**config.mk**
```make
export PLATFORM = asap7
export DESIGN_NAME = pin_chain_tester
export DESIGN_NICKNAME = d
export VERILOG_FILES = /design/src/rtl/pin_chain_tester.sv
export SDC_FILE = /design/constraint.sdc
export NUM_CORES = 1
export LEC_CHECK = 0
export BUFFER_PORTS_ARGS = -buffer_cell BUFx2_ASAP7_75t_R
export CAP_MARGIN = 20
export CORE_ASPECT_RATIO = 1.1
export CORE_MARGIN = 0.75
export CORE_UTILIZATION = 35
export CORNER = BC
export CTS_BUF_LIST = BUFx16f_ASAP7_75t_R
export DETAILED_ROUTE_END_ITERATION = 16
export SYNTH_ARGS = -nofsm -noshare
export SYNTH_HDL_FRONTEND = slang
export SYNTH_SLANG_ARGS = --single-unit
```
**constraint.sdc**
```tcl
# times in ps, capacitances in fF
create_clock -name clk -period 430 [get_ports clk]
set_input_delay 64.5 -clock clk [delete_from_list [all_inputs] [get_ports clk]]
set_output_delay 64.5 -clock clk [all_outputs]
set_load 1 [all_outputs]
```
**src/rtl/pin_chain_tester.sv**
```systemverilog
// Pin-chain loopback tester: walking-one then walking-zero over N_PINS, 2N*(SETTLE_CYCLES+1)+1 cycles to done; no backpressure.
// Define PIN_CHAIN_ERRMAP_EN to add err_map, the OR of every per-step mismatch vector in a run.
module pin_chain_tester #(
  parameter int N_PINS        = 17,
  parameter int SETTLE_CYCLES = 4,
  parameter int ERR_W         = 8
) (
  input  logic                            clk,
  input  logic                            rst_n,
  input  logic                            start,
  input  logic                            high_z_req,
  input  logic [N_PINS-1:0]               pin_in,
  output logic [N_PINS-1:0]               pin_out,
  output logic                            pin_oe,
  output logic                            busy,
  output logic                            done,
  output logic                            pass,
  output logic [ERR_W-1:0]                err_count,
  output logic [$clog2(2*N_PINS)-1:0]     first_step,
`ifdef PIN_CHAIN_ERRMAP_EN
  output logic [N_PINS-1:0]               first_mask,
  output logic [N_PINS-1:0]               err_map
`else
  output logic [N_PINS-1:0]               first_mask
`endif
);

  localparam int STEP_W = $clog2(2*N_PINS);
  localparam int CNT_W  = $clog2(SETTLE_CYCLES);
  localparam logic [STEP_W-1:0] LAST_STEP = STEP_W'(2*N_PINS-1);
  localparam logic [CNT_W-1:0]  CNT_INIT  = CNT_W'(SETTLE_CYCLES-1);
  localparam logic [ERR_W-1:0]  ERR_MAX   = '1;

  typedef enum logic [1:0] {IDLE, SETTLE, SAMPLE, DONE} state_t;

  state_t              state_q;
  logic [STEP_W-1:0]   step_q;
  logic [CNT_W-1:0]    cnt_q;
  logic [N_PINS-1:0]   sync1_q, sync2_q;
  logic [N_PINS-1:0]   pin_out_q;
  logic                busy_q, done_q, pass_q;
  logic [ERR_W-1:0]    err_q;
  logic [STEP_W-1:0]   first_step_q;
  logic [N_PINS-1:0]   first_mask_q;
  logic [N_PINS-1:0]   diff;
  logic                accept;
  logic                sample_en;

  function automatic logic [N_PINS-1:0] pattern(input logic [STEP_W-1:0] s);
    logic [N_PINS-1:0] one;
    one = N_PINS'(1);
    if (s < STEP_W'(N_PINS)) pattern = one << s;
    else                     pattern = ~(one << (s - STEP_W'(N_PINS)));
  endfunction

  assign pin_oe     = !high_z_req;
  assign pin_out    = pin_out_q;
  assign busy       = busy_q;
  assign done       = done_q;
  assign pass       = pass_q;
  assign err_count  = err_q;
  assign first_step = first_step_q;
  assign first_mask = first_mask_q;

  assign diff      = sync2_q ^ pattern(step_q);
  assign accept    = (state_q == IDLE || state_q == DONE) && start && !high_z_req;
  assign sample_en = (state_q == SAMPLE) && !high_z_req;

  // pin_in is fully asynchronous to clk.
  always_ff @(posedge clk or negedge rst_n) begin
    if (!rst_n) begin
      sync1_q <= '0;
      sync2_q <= '0;
    end else begin
      sync1_q <= pin_in;
      sync2_q <= sync1_q;
    end
  end

  always_ff @(posedge clk or negedge rst_n) begin
    if (!rst_n) begin
      state_q      <= IDLE;
      step_q       <= '0;
      cnt_q        <= '0;
      pin_out_q    <= '0;
      busy_q       <= 1'b0;
      done_q       <= 1'b0;
      pass_q       <= 1'b0;
      err_q        <= '0;
      first_step_q <= '0;
      first_mask_q <= '0;
    end else begin
      case (state_q)
        IDLE, DONE: begin
          pin_out_q <= '0;
          // done/pass register one cycle after entry so pass sees the final count.
          if (state_q == DONE) begin
            done_q <= 1'b1;
            pass_q <= (err_q == '0);
          end
          if (accept) begin
            state_q      <= SETTLE;
            step_q       <= '0;
            cnt_q        <= CNT_INIT;
            pin_out_q    <= pattern('0);
            busy_q       <= 1'b1;
            done_q       <= 1'b0;
            pass_q       <= 1'b0;
            err_q        <= '0;
            first_step_q <= '0;
            first_mask_q <= '0;
          end
        end
        SETTLE, SAMPLE: begin
          if (high_z_req) begin
            state_q   <= IDLE;
            busy_q    <= 1'b0;
            done_q    <= 1'b0;
            pass_q    <= 1'b0;
            pin_out_q <= '0;
          end else if (state_q == SETTLE) begin
            if (cnt_q == '0) state_q <= SAMPLE;
            else             cnt_q   <= cnt_q - CNT_W'(1);
          end else begin
            if (diff != '0) begin
              if (err_q != ERR_MAX) err_q <= err_q + ERR_W'(1);
              // err_q never returns to zero within a run, so it marks the first failure.
              if (err_q == '0) begin
                first_step_q <= step_q;
                first_mask_q <= diff;
              end
            end
            if (step_q == LAST_STEP) begin
              state_q   <= DONE;
              busy_q    <= 1'b0;
              pin_out_q <= '0;
            end else begin
              step_q    <= step_q + STEP_W'(1);
              pin_out_q <= pattern(step_q + STEP_W'(1));
              cnt_q     <= CNT_INIT;
              state_q   <= SETTLE;
            end
          end
        end
        default: state_q <= IDLE;
      endcase
    end
  end

`ifdef PIN_CHAIN_ERRMAP_EN
  logic [N_PINS-1:0] err_map_q;

  assign err_map = err_map_q;

  always_ff @(posedge clk or negedge rst_n) begin
    if (!rst_n)         err_map_q <= '0;
    else if (accept)    err_map_q <= '0;
    else if (sample_en) err_map_q <= err_map_q | diff;
  end
`endif

endmodule

```
# [Yosys cells after proc, flatten, opt, wreduce, memory -nomap -nowiden]
# Index checks and enable logic that the tools add are counted.
[totals] output_inout_bits=52 word_cells=115 inputBits=21 regBits=95
[classes] mux=53 reduce_logical=17 n_bitwise=3 add_sub_neg=5 n_eq_ne=19 order_cmp=2 shifts=4
[ops] operator="17-bit 2-to-1 mux" count=10
[ops] operator="17-bit one-hot mux with 2 select lines" count=2
[ops] operator="1-bit by 6-bit left shift with 17-bit output, first input constant" count=4
[ops] operator="6-bit 2-to-1 mux" count=8
[ops] operator="8-bit 2-to-1 mux" count=5
[ops] operator="17-bit NOT" count=2
[ops] operator="6-bit one-hot mux with 2 select lines" count=2
[ops] operator="2-bit 2-to-1 mux" count=10
[ops] operator="17-bit nonzero test" count=1
[ops] operator="17-bit XOR" count=1
[ops] operator="2-bit inequality test, second input constant" count=8
[ops] operator="8-bit one-hot mux with 2 select lines" count=1
[ops] operator="3-bit inequality test, second input constant" count=5
[ops] operator="6-bit by 5-bit < comparator with 1-bit output, second input constant" count=2
[ops] operator="6-bit by 5-bit subtractor with 6-bit output, second input constant" count=2
[ops] operator="1-bit 2-to-1 mux" count=10
[ops] operator="5-bit AND reduction" count=2
[ops] operator="8-bit by 1-bit adder with 8-bit output, second input constant" count=1
[ops] operator="8-bit zero test" count=1
[ops] operator="8-bit inequality test, second input constant" count=1
[ops] operator="2-bit one-hot mux with 2 select lines" count=2
[ops] operator="4-bit AND reduction" count=2
[ops] operator="6-bit by 1-bit adder with 6-bit output, second input constant" count=1
[ops] operator="6-bit equality test, second input constant" count=1
[ops] operator="other kinds (12)" count=19

# [Longest topological paths before layout]
# Gate-level depths: netlist of the first run.
[depth] ltp_word=10 ltp_mapped=11 mapped_depth_nobuf=8

# [Worst setup path after synthesis of the first run]
# Ideal clock, no wire load.
[synth_timing] path_kind="flip-flop to flip-flop" from="register step_q[0]" to="register first_mask_q[11], in the netlist first_mask[11]" path_stages_with_launch=11 arrival_ps=268.0 slack_ps=146.7 period_less_slack_ps=283.3 path_buffers=2 t_required_ps=414.7 setup_ps=15.3 path_cell_list="DFFASRHQNx1 -> BUFx2 -> OR4x2 -> NAND2x1 -> OA21x2 -> XNOR2x1 -> AND4x1 -> AND4x2 -> NOR2x2 -> BUFx4f -> OAI21x1"
[synth_between] elab_chain_cells=10 word_cells_on_any_way=15 cone_classes="add/sub: 1; order compare: 1; eq/ne: 1; shift: 2; mux: 6; bitwise: 2; reduce/logical: 2"
[synth_lines] item="from (decl)" line="37" source="logic [STEP_W-1:0] step_q;"
[synth_lines] item="from (signal assigned)" line="138" source="step_q <= step_q + STEP_W'(1);"
[synth_lines] item="6-bit by 5-bit subtractor with 6-bit output" line="53" source="else pattern = ~(one << (s - STEP_W'(N_PINS)));"
[synth_lines] item="1-bit by 6-bit left shift with 17-bit output" line="53"
[synth_lines] item="17-bit NOT" line="53"
[synth_lines] item="17-bit 2-to-1 mux *" line="52" source="if (s < STEP_W'(N_PINS)) pattern = one << s;"
[synth_lines] item="17-bit XOR *" line="65" source="assign diff = sync2_q ^ pattern(step_q);"
[synth_lines] item="17-bit 2-to-1 mux" line="128" source="if (err_q == '0) begin"
[synth_lines] item="17-bit 2-to-1 mux" line="125" source="if (diff != '0) begin"
[synth_lines] item="17-bit 2-to-1 mux" line="121" source="end else if (state_q == SETTLE) begin"
[synth_lines] item="17-bit 2-to-1 mux" line="115" source="if (high_z_req) begin"
[synth_lines] item="17-bit one-hot mux with 2 select lines" line="93" source="case (state_q)"
[synth_lines] item="to (signal assigned)" line="130" source="first_mask_q <= diff;"
[synth_lines] item="to (decl)" line="44" source="logic [N_PINS-1:0] first_mask_q;"
# Every way passes the cells marked *; elsewhere a longest branch is shown, timed or not. The select of a mux whose other input is x is not followed.
# A chain may end at the register's enable or synchronous reset.

# [Final worst setup path of the first run]
[layout_timing] from="register step_q[1]" to="register first_step_q[4], in the netlist first_step[4]"
[layout_between] elab_chain_cells=8 word_cells_on_any_way=10 cone_classes="add/sub: 1; order compare: 1; eq/ne: 1; shift: 2; mux: 1; bitwise: 2; reduce/logical: 2"
[layout_lines] item="6-bit by 5-bit subtractor with 6-bit output" line="53"
[layout_lines] item="1-bit by 6-bit left shift with 17-bit output" line="53"
[layout_lines] item="17-bit NOT" line="53"
[layout_lines] item="17-bit 2-to-1 mux *" line="52"
[layout_lines] item="17-bit XOR *" line="65"
[layout_lines] item="17-bit nonzero test *" line="125"
[layout_lines] item="2-bit inequality test (no line) *"
[layout_lines] item="5-bit AND reduction (no line) *"
[layout_lines] item="to (signal assigned)" line="129" source="first_step_q <= step_q;"
[layout_lines] item="to (decl)" line="43" source="logic [STEP_W-1:0] first_step_q;"
# Every way passes the cells marked *; elsewhere a longest branch is shown, timed or not.

==> results.yml, run 1 <==
cts:
  clk_latency_ps: 39
  clockBufferDepth: 2
  cts-root-buf: "BUFx16f"
  post_cts_resized: 0
  cts-hold-fix-buffers: 0
  postCtsSetupRepairBufs: 0
  cts_buffers: 9
  htreeDepth: 3
  cts_tree: "built"
  cts_sinks: 95
  clk_pin_slew_ps: 11
pwr:
  power.leakage_nw: 45.5
  power_density_nw_per_um2: 12200
  pwr-share-seq_pct: 35.2
  clkPwrFrac_pct: 29.7
  internal_power_uw: 716
  power_mw: 1.10
  switching_share_pct: 34.9
  power_frac_comb_pct: 35.1
  vdd_drop_max_uv: 3830
  switchingPower_uw: 384
synth:
  synthArstFlopShare_pct: 100
  synth_area_um2: 76.0
  synthFlopType: "DFFASRHQNx1"
  ys_ff_latch: 95
  yosysWarnings: 1
  avgSynthCellArea_um2: 0.143
  synth_cells: 533
  synth_cell_type_count: 37
  ys_seq_area_share_pct: 47.4
worst_setup_path:
  crit_buf_inv: 2
  worstPathArrival_ps: 417
  crit_chain: "BUFx3, INVx1, OA31x2, OA211x2, XNOR2x2, AND4x1, AND4x2, NOR2x2, OA21x2"
  critPathKind: "flop to flop"
  critPathMaxStageDelay_ps: 52
  r2r_setup_slack_ps: 46
  critPathLaunchType: "flop"
  reg2reg_to: "first_step[4]"
  r2r_cells: 9
  required_ps: 463
  cp_max_fo: 33
  critPathTopFamily: "simple AND/OR/NAND/NOR gates"
  timing.rr.start: "step_q[1]"
  critPathSlowestCell: "AND4x2"
  crit_path_end_kind: "flop"
timing:
  tns_ps: 0
  period_share_pct: 89.3
  finalSetupViolCount: 0
  tightest_slew_ps: 197
  slew_headroom_pct: 38.3
  finalCriticalPeriod_ps: 384
  slew_viol_final: 0
  fmax_mhz: 2600
  rsz0062_at_grt: "false"
  skew_ps: 3.29
  hold_violations: 0
floorplan:
  pin_count: 73
  rows: 57
  die_w_um: 15.6
  die_h_um: 17.0
  core-area_um2: 216
  initial_utilization_pct: 35.2
  die_area_um2: 264
grt:
  grt_pass1_vias: 5188
  grt_max_degree: 50
  grt_first_pass_wirelength_mm: 2.58
  track_usage_pct: 7.59
  overflow: 0
detailed_routing:
  drt_iter0_markers: 169
  ant_nets: 0
  via_count: 5522
  firstDrtPassIters: 4
  wirelength_mm: 1.60
  post_drt_wl_per_cell_um: 2.00
  drcViolationCount: 0
  viasPerCell: 6.89
run:
  max-cap-violations: 0
finish:
  syn_to_final_growth_pct: 18.2
  num-nets-final: 704
  drive_gt1_share_pct: 27.2
  final_cell_mix: "95 x DFFASRHQNx1, 95 x TIEHIx1, 84 x INVx1"
  antennaDiodeCount: 0
place:
  place_congestion: 0.620
  hpwlAfterDp_mm: 1.18
  port_buffers: 72
worst_hold_path:
  min_from: "pin_in[3]"
  min_to: "sync1_q[3]"
  hold_path.class: "primary input to flop"
  hold_depth: 1
run_status:
  status: "finished, final reports clean"
registers in the layout (all words and copies together), names as in the netlist:
register / count
state_q: 2
err_count: 8
first_mask: 17
sync1_q: 17
pass: 1
step_q: 6
done: 1
busy: 1
sync2_q: 17
cnt_q: 2
pin_out: 17
first_step: 6
cell families after synthesis:
kind of cell	Yosys count	synth area share, %
DFF	95	47.4
xor gates and xnor gates	19	4.03
AOI/OAI and AO/OA	145	20.8
and+or+nand+nor	154	18.9
buffers and inverters	119	8.80
other	1	0.0575
cells in the mapped netlist (all sizes together), types with 5 or more instances:
library cell | number | share of area [%]
OR3 | 27 | 3.1
AND3 | 16 | 1.8
XNOR2 | 17 | 3.6
OR2 | 16 | 1.8
OA21 | 27 | 3.6
INV | 81 | 4.7
AND2 | 16 | 1.8
OR4 | 20 | 2.7
AND5 | 5 | 0.77
NAND2 | 28 | 3.2
AO32 | 24 | 3.7
AND4 | 15 | 2.0
OAI21 | 20 | 3.1
DFFASRHQN | 95 | 47
AOI21 | 9 | 1.4
OA211 | 7 | 1.1
AO22 | 6 | 1.0
NOR2 | 9 | 1.1
AO21 | 43 | 4.9
BUF | 38 | 4.1
worst max path at each step:
| stage | start | cells past startpoint | slack (ps) | endpoint |
|---|---|---|---|---|
| detailed placement | step_q[2] | 9 | 61 | first_step[4] |
| floorplan | step_q[0] | 10 | 147 | first_mask[11] |
| finish | step_q[1] | 9 | 46 | first_step[4] |
| CTS | step_q[2] | 9 | 58 | first_step[4] |
| global route | step_q[1] | 9 | 42 | first_mask[1] |
| global placement | step_q[1] | 9 | 67 | first_mask[7] |
through the flow:
step | utilization [%] | std cells | instance area (um2) | setup slack [ps] | hold slack, ps
after floorplan | - | 627 | 80.1 | 147 | 30.8
after global placement | 40.1 | 786 | 86.6 | 67.0 | 31.1
after detailed placement | 40.1 | 786 | 86.6 | 60.9 | 31.1
after CTS | 41.6 | 802 | 89.9 | 58.1 | 21.6
after global routing | 41.6 | 802 | 89.9 | 41.5 | 22.8
final | 41.6 | 802 | 89.9 | 46.0 | 24.0
layout make-up:
type | instances | area [um2]
clock buffer | 9 | 2.89
clock inverter | 7 | 0.408
fill | 1115 | 126
inverter | 81 | 3.54
multi-input combinational | 318 | 33.3
sequential | 95 | 36.0
tap | 114 | 3.32
tie | 95 | 4.16
timing repair buffer | 83 | 6.27
per-layer routing:
metal,wire length [um],global-route usage (%),vias to the layer above,part of all wire (%)
M7,0,0,-,0
M5,55,2.51,0,3.4
M3,838,16.1,319,52
M1,-,-,2032,-
M2,585,16.4,3108,36
M6,0,0,0,0
M4,123,1.93,63,7.7
power by group through the flow:
| stage | Combinational [mW] | Clock [mW] | Sequential, mW |
|---|---|---|---|
| global route | 0.406 | 0.341 | 0.391 |
| global placement | 0.383 | 0 | 0.392 |
| floorplan | 0.303 | 0 | 0.384 |
| detailed placement | 0.387 | 0 | 0.393 |
| finish | 0.387 | 0.327 | 0.387 |
| CTS | 0.388 | 0.331 | 0.388 |
No activity file was read; power rests on OpenSTA's default activity.
==> run 2: changes to the inputs <==
ABC_CLOCK_PERIOD_IN_PS = 430   (was not set)
CELL_PAD_IN_SITES_DETAIL_PLACEMENT = 1   (was not set)
CELL_PAD_IN_SITES_GLOBAL_PLACEMENT = 2   (was not set)
CTS_CLUSTER_SIZE = 30   (was not set)
PLACE_DENSITY_LB_ADDON = 0.1   (was not set)
==> run 2 against run 1 <==
Register-to-register slack barely moved. Sequential share of layout area fell by 0.46 points. Sequential cell count did not move. Final area rose by 1.2%. Critical path type unchanged. Largest cell class unchanged.
==> results.yml, run 2 (same netlist as run 1, synthesis figures left out) <==
run_status:
  status: "finished, final reports clean"
detailed_routing:
  drt_iter0_markers: 121
  viasPerCell: 6.75
  post_drt_wl_per_cell_um: 2.16
  wirelength_mm: 1.74
  ant_nets: 0
  drcViolationCount: 0
  firstDrtPassIters: 3
  via_count: 5420
worst_hold_path:
  hold_depth: 1
  hold_path.class: "primary input to flop"
  min_to: "sync1_q[0]"
  min_from: "pin_in[0]"
grt:
  overflow: 0
  grt_max_degree: 54
  grt_pass1_vias: 5229
  track_usage_pct: 8.14
  grt_first_pass_wirelength_mm: 2.71
timing:
  hold_violations: 0
  skew_ps: 3.53
  tightest_slew_ps: 144
  rsz0062_at_grt: "false"
  tns_ps: 0
  finalCriticalPeriod_ps: 383
  fin_hold_ws_ps: 23.5
  slew_viol_final: 0
  slew_headroom_pct: 55.1
  finalSetupViolCount: 0
  fmax_mhz: 2610
  period_share_pct: 89.2
  worst_slack_ps: 46.5
pwr:
  power_mw: 1.13
  vdd_drop_max_uv: 3320
  power.leakage_nw: 46.2
  power_density_nw_per_um2: 12400
finish:
  syn_to_final_growth_pct: 19.6
  num-nets-final: 705
  final_cell_mix: "95 x DFFASRHQNx1, 95 x TIEHIx1, 82 x INVx1"
  nFillCells: 1338
  fin_cells: 803
  antennaDiodeCount: 0
  drive_gt1_share_pct: 27.6
  fin_util_pct: 42.1
  fin_area_um2: 90.9
worst_setup_path:
  cp_max_fo: 24
  r2r_setup_slack_ps: 47
  crit_path_end_kind: "flop"
  required_ps: 453
  timing.rr.start: "step_q[2]"
  critPathKind: "flop to flop"
  r2r_cells: 8
  critPathLaunchType: "flop"
  worstPathArrival_ps: 407
  reg2reg_to: "first_mask[5]"
cts:
  cts_tree: "built"
  htreeDepth: 3
  clk_pin_slew_ps: 11
  cts_buffers: 9
  cts-hold-fix-buffers: 0
  cts_sinks: 95
  postCtsSetupRepairBufs: 0
  cts-root-buf: "BUFx16f"
  post_cts_resized: 0
  clockBufferDepth: 2
  clk_latency_ps: 40
place:
  dp_slack_ps: 53.7
  port_buffers: 72
  dpl.cell_count: 787
  place_congestion: 0.542
  hpwlAfterDp_mm: 1.29
  place_area_um2: 86.7
floorplan:
  core-area_um2: 216
  initial_utilization_pct: 35.2
  rows: 57
  die_w_um: 15.6
  pin_count: 73
  die_area_um2: 264
  die_h_um: 17.0
run:
  max-cap-violations: 0
[run 2: cell count changes in the layout (fill, tap and decap cells not counted)]
cell          before  now
CKINVDCx5p33       0    2
INVx1             84   82
INVx2              2    0
BUFx6f             1    2
CKINVDCx6p67       0    1
INVx5              0    1
[run 2: worst max path at each step]
stage / from / endpoint / depth (start not counted)
6_report: step_q[2] / first_mask[5] / 8
5_1_grt: step_q[2] / first_mask[1] / 8
4_1_cts: step_q[2] / first_step[0] / 8
3_5_place_dp: step_q[2] / first_mask[1] / 8
3_3_place_gp: step_q[0] / first_mask[7] / 9
2_1_floorplan: step_q[0] / first_mask[11] / 10
[run 2: power breakdown]
group | total [mW] | internal [mW] | switching, mW
clock | 0.352 | 0.202 | 0.150
sequential | 0.386 | 0.345 | 0.0417
combinational | 0.391 | 0.176 | 0.215
[run 2: cell type report]
type / count / area (um2) / share of cell area [%]
Multi-Input combinational cell: 318 / 33.3 / 36.6
Sequential cell: 95 / 36.0 / 39.6
Tie cell: 95 / 4.16 / 4.57
Tap cell: 114 / 3.32 / 3.66
Timing Repair Buffer: 84 / 6.42 / 7.06
Clock buffer: 9 / 2.89 / 3.18
Clock inverter: 7 / 1.30 / 1.43
Inverter: 81 / 3.54 / 3.90
[run 2: worst max-delay path, cell delays in order, from the launching register on]
cell         delay [ps]
DFFASRHQNx1          78
INVx1                58
OA31x2               35
OA221x2              16
XNOR2x2              23
AND4x1               21
AND4x2               51
NOR2x2               51
OAI21x1              19
[run 2: routing by layer]
metal  routed length [um]  track usage (%)
M7                      0                0
M6                      0                0
M5                     49             2.23
M4                     80             1.95
M3                    926             18.0
M2                    680             17.3
==> run 3: changes to the inputs <==
CTS_BUF_LIST = BUFx4_ASAP7_75t_R BUFx8_ASAP7_75t_R   (was BUFx16f_ASAP7_75t_R)
==> run 3 against run 2 <==
Fmax decreased by 0.85%. Sequential share of layout area increased by 0.85 points. Sequential cell count unchanged. Die area unchanged. Power decreased by 14%. First-iteration DRC count decreased by 1.7%. Global-route usage about the same. Clock power decreased by 44%. Non-clock buffer count unchanged. Critical endpoint unchanged.
==> results.yml, run 3 (same netlist as run 1, synthesis figures left out) <==
run_status:
  status: "finished, final reports clean"
pwr:
  power.leakage_nw: 44.0
  power_frac_comb_pct: 40.3
  switchingPower_uw: 384
  internal_power_uw: 586
  clkPwrFrac_pct: 20.2
  power_density_nw_per_um2: 10900
  switching_share_pct: 39.6
  vdd_drop_max_uv: 3100
  pwr-share-seq_pct: 39.5
worst_setup_path:
  required_ps: 465
  crit_buf_inv: 1
  timing.rr.start: "step_q[2]"
  critical_path_depth: 8
  critPathKind: "flop to flop"
  worstPathArrival_ps: 422
  cp_max_fo: 24
  crit_chain: "INVx1, OA31x2, OA221x2, XNOR2x2, AND4x1, AND4x2, NOR2x2, OAI21x1"
  crit_path_end_kind: "flop"
  r2r_setup_slack_ps: 43
  r2r_cells: 8
  critPathSlowestCell: "DFFASRHQNx1"
  reg2reg_to: "first_mask[5]"
  critPathMaxStageDelay_ps: 81
  critPathLaunchType: "flop"
  critPathTopFamily: "simple AND/OR/NAND/NOR gates"
place:
  place_congestion: 0.542
  dpl.cell_count: 787
  hpwlAfterDp_mm: 1.29
  place_area_um2: 86.7
  port_buffers: 72
cts:
  clockBufferDepth: 2
  postCtsSetupRepairBufs: 0
  clk_latency_ps: 50
  cts_buffers: 9
  cts_sinks: 95
  post_cts_resized: 0
  htreeDepth: 3
  clk_pin_slew_ps: 24
  cts_tree: "built"
  cts-root-buf: "BUFx4"
  cts-hold-fix-buffers: 0
grt:
  track_usage_pct: 8.17
  overflow: 0
  grt_pass1_vias: 5241
  grt_max_degree: 54
  grt_first_pass_wirelength_mm: 2.71
floorplan:
  pin_count: 73
  die_w_um: 15.6
  initial_utilization_pct: 35.2
  die_h_um: 17.0
  core-area_um2: 216
  die_area_um2: 264
  rows: 57
timing:
  finalSetupViolCount: 0
  slew_headroom_pct: 54.9
  hold_violations: 0
  slew_viol_final: 0
  rsz0062_at_grt: "false"
  period_share_pct: 89.9
  fin_hold_ws_ps: 10.6
  skew_ps: 3.99
  tns_ps: 0
  finalCriticalPeriod_ps: 387
  fmax_mhz: 2590
  tightest_slew_ps: 144
detailed_routing:
  via_count: 5435
  drcViolationCount: 0
  post_drt_wl_per_cell_um: 2.16
  wirelength_mm: 1.74
  viasPerCell: 6.77
  firstDrtPassIters: 3
  drt_iter0_markers: 119
  ant_nets: 0
finish:
  final_cell_mix: "95 x DFFASRHQNx1, 95 x TIEHIx1, 81 x INVx1"
  num-nets-final: 705
  antennaDiodeCount: 0
  drive_gt1_share_pct: 27.7
  fin_area_um2: 89.0
  fin_cells: 803
  nFillCells: 1345
  syn_to_final_growth_pct: 17.1
run:
  max-cap-violations: 0
worst_hold_path:
  min_to: "sync1_q[9]"
  hold_depth: 1
  min_from: "pin_in[9]"
  hold_path.class: "primary input to flop"
-- run 3: cell type report --
class	count	area (um2)	share of cell area (%)
clock buffers	10	1.02	1.15
clock inverters	6	1.25	1.41
inverters	81	3.54	3.98
multi-input cells	318	33.3	37.4
flip-flops and latches	95	36.0	40.5
well taps	114	3.32	3.74
tie cells	95	4.16	4.67
repair buffers	84	6.42	7.21
-- run 3: worst max path at each step --
stage                   start        endpoint  slack (ps)
detailed placement  step_q[2]   first_mask[1]          54
global route        step_q[2]   first_mask[5]          30
finish              step_q[2]   first_mask[5]          43
CTS                 step_q[2]   first_step[0]          51
floorplan           step_q[0]  first_mask[11]         147
global placement    step_q[0]   first_mask[7]          61
-- run 3: stage by stage --
stage,power (mW),worst slack (ps),utilization [%]
floorplan,0.687,147,-
global placement,0.780,61.1,40.1
detailed placement,0.785,53.7,40.1
CTS,0.979,50.9,41.2
global route,1.01,30.4,41.2
finish,0.970,43.2,41.2
-- run 3: layer usage --
| metal | vias to the layer above | global-route usage [%] | part of all wire (%) | wire length (um) |
|---|---|---|---|---|
| M1 | 2034 | - | - | - |
| M3 | 224 | 18.0 | 53 | 926 |
| M5 | 0 | 2.75 | 3.2 | 55 |
| M7 | - | 0 | 0 | 0 |
| M2 | 3122 | 17.3 | 39 | 678 |
| M4 | 55 | 1.68 | 4.5 | 78 |
| M6 | 0 | 0 | 0 | 0 |
-- run 3: power by group through the flow --
stage               logic, mW  registers, mW  clock network, mW
floorplan               0.303          0.384                  0
global placement        0.389          0.392                  0
detailed placement      0.393          0.392                  0
CTS                     0.394          0.384              0.201
global route            0.411          0.388              0.210
finish                  0.391          0.383              0.196
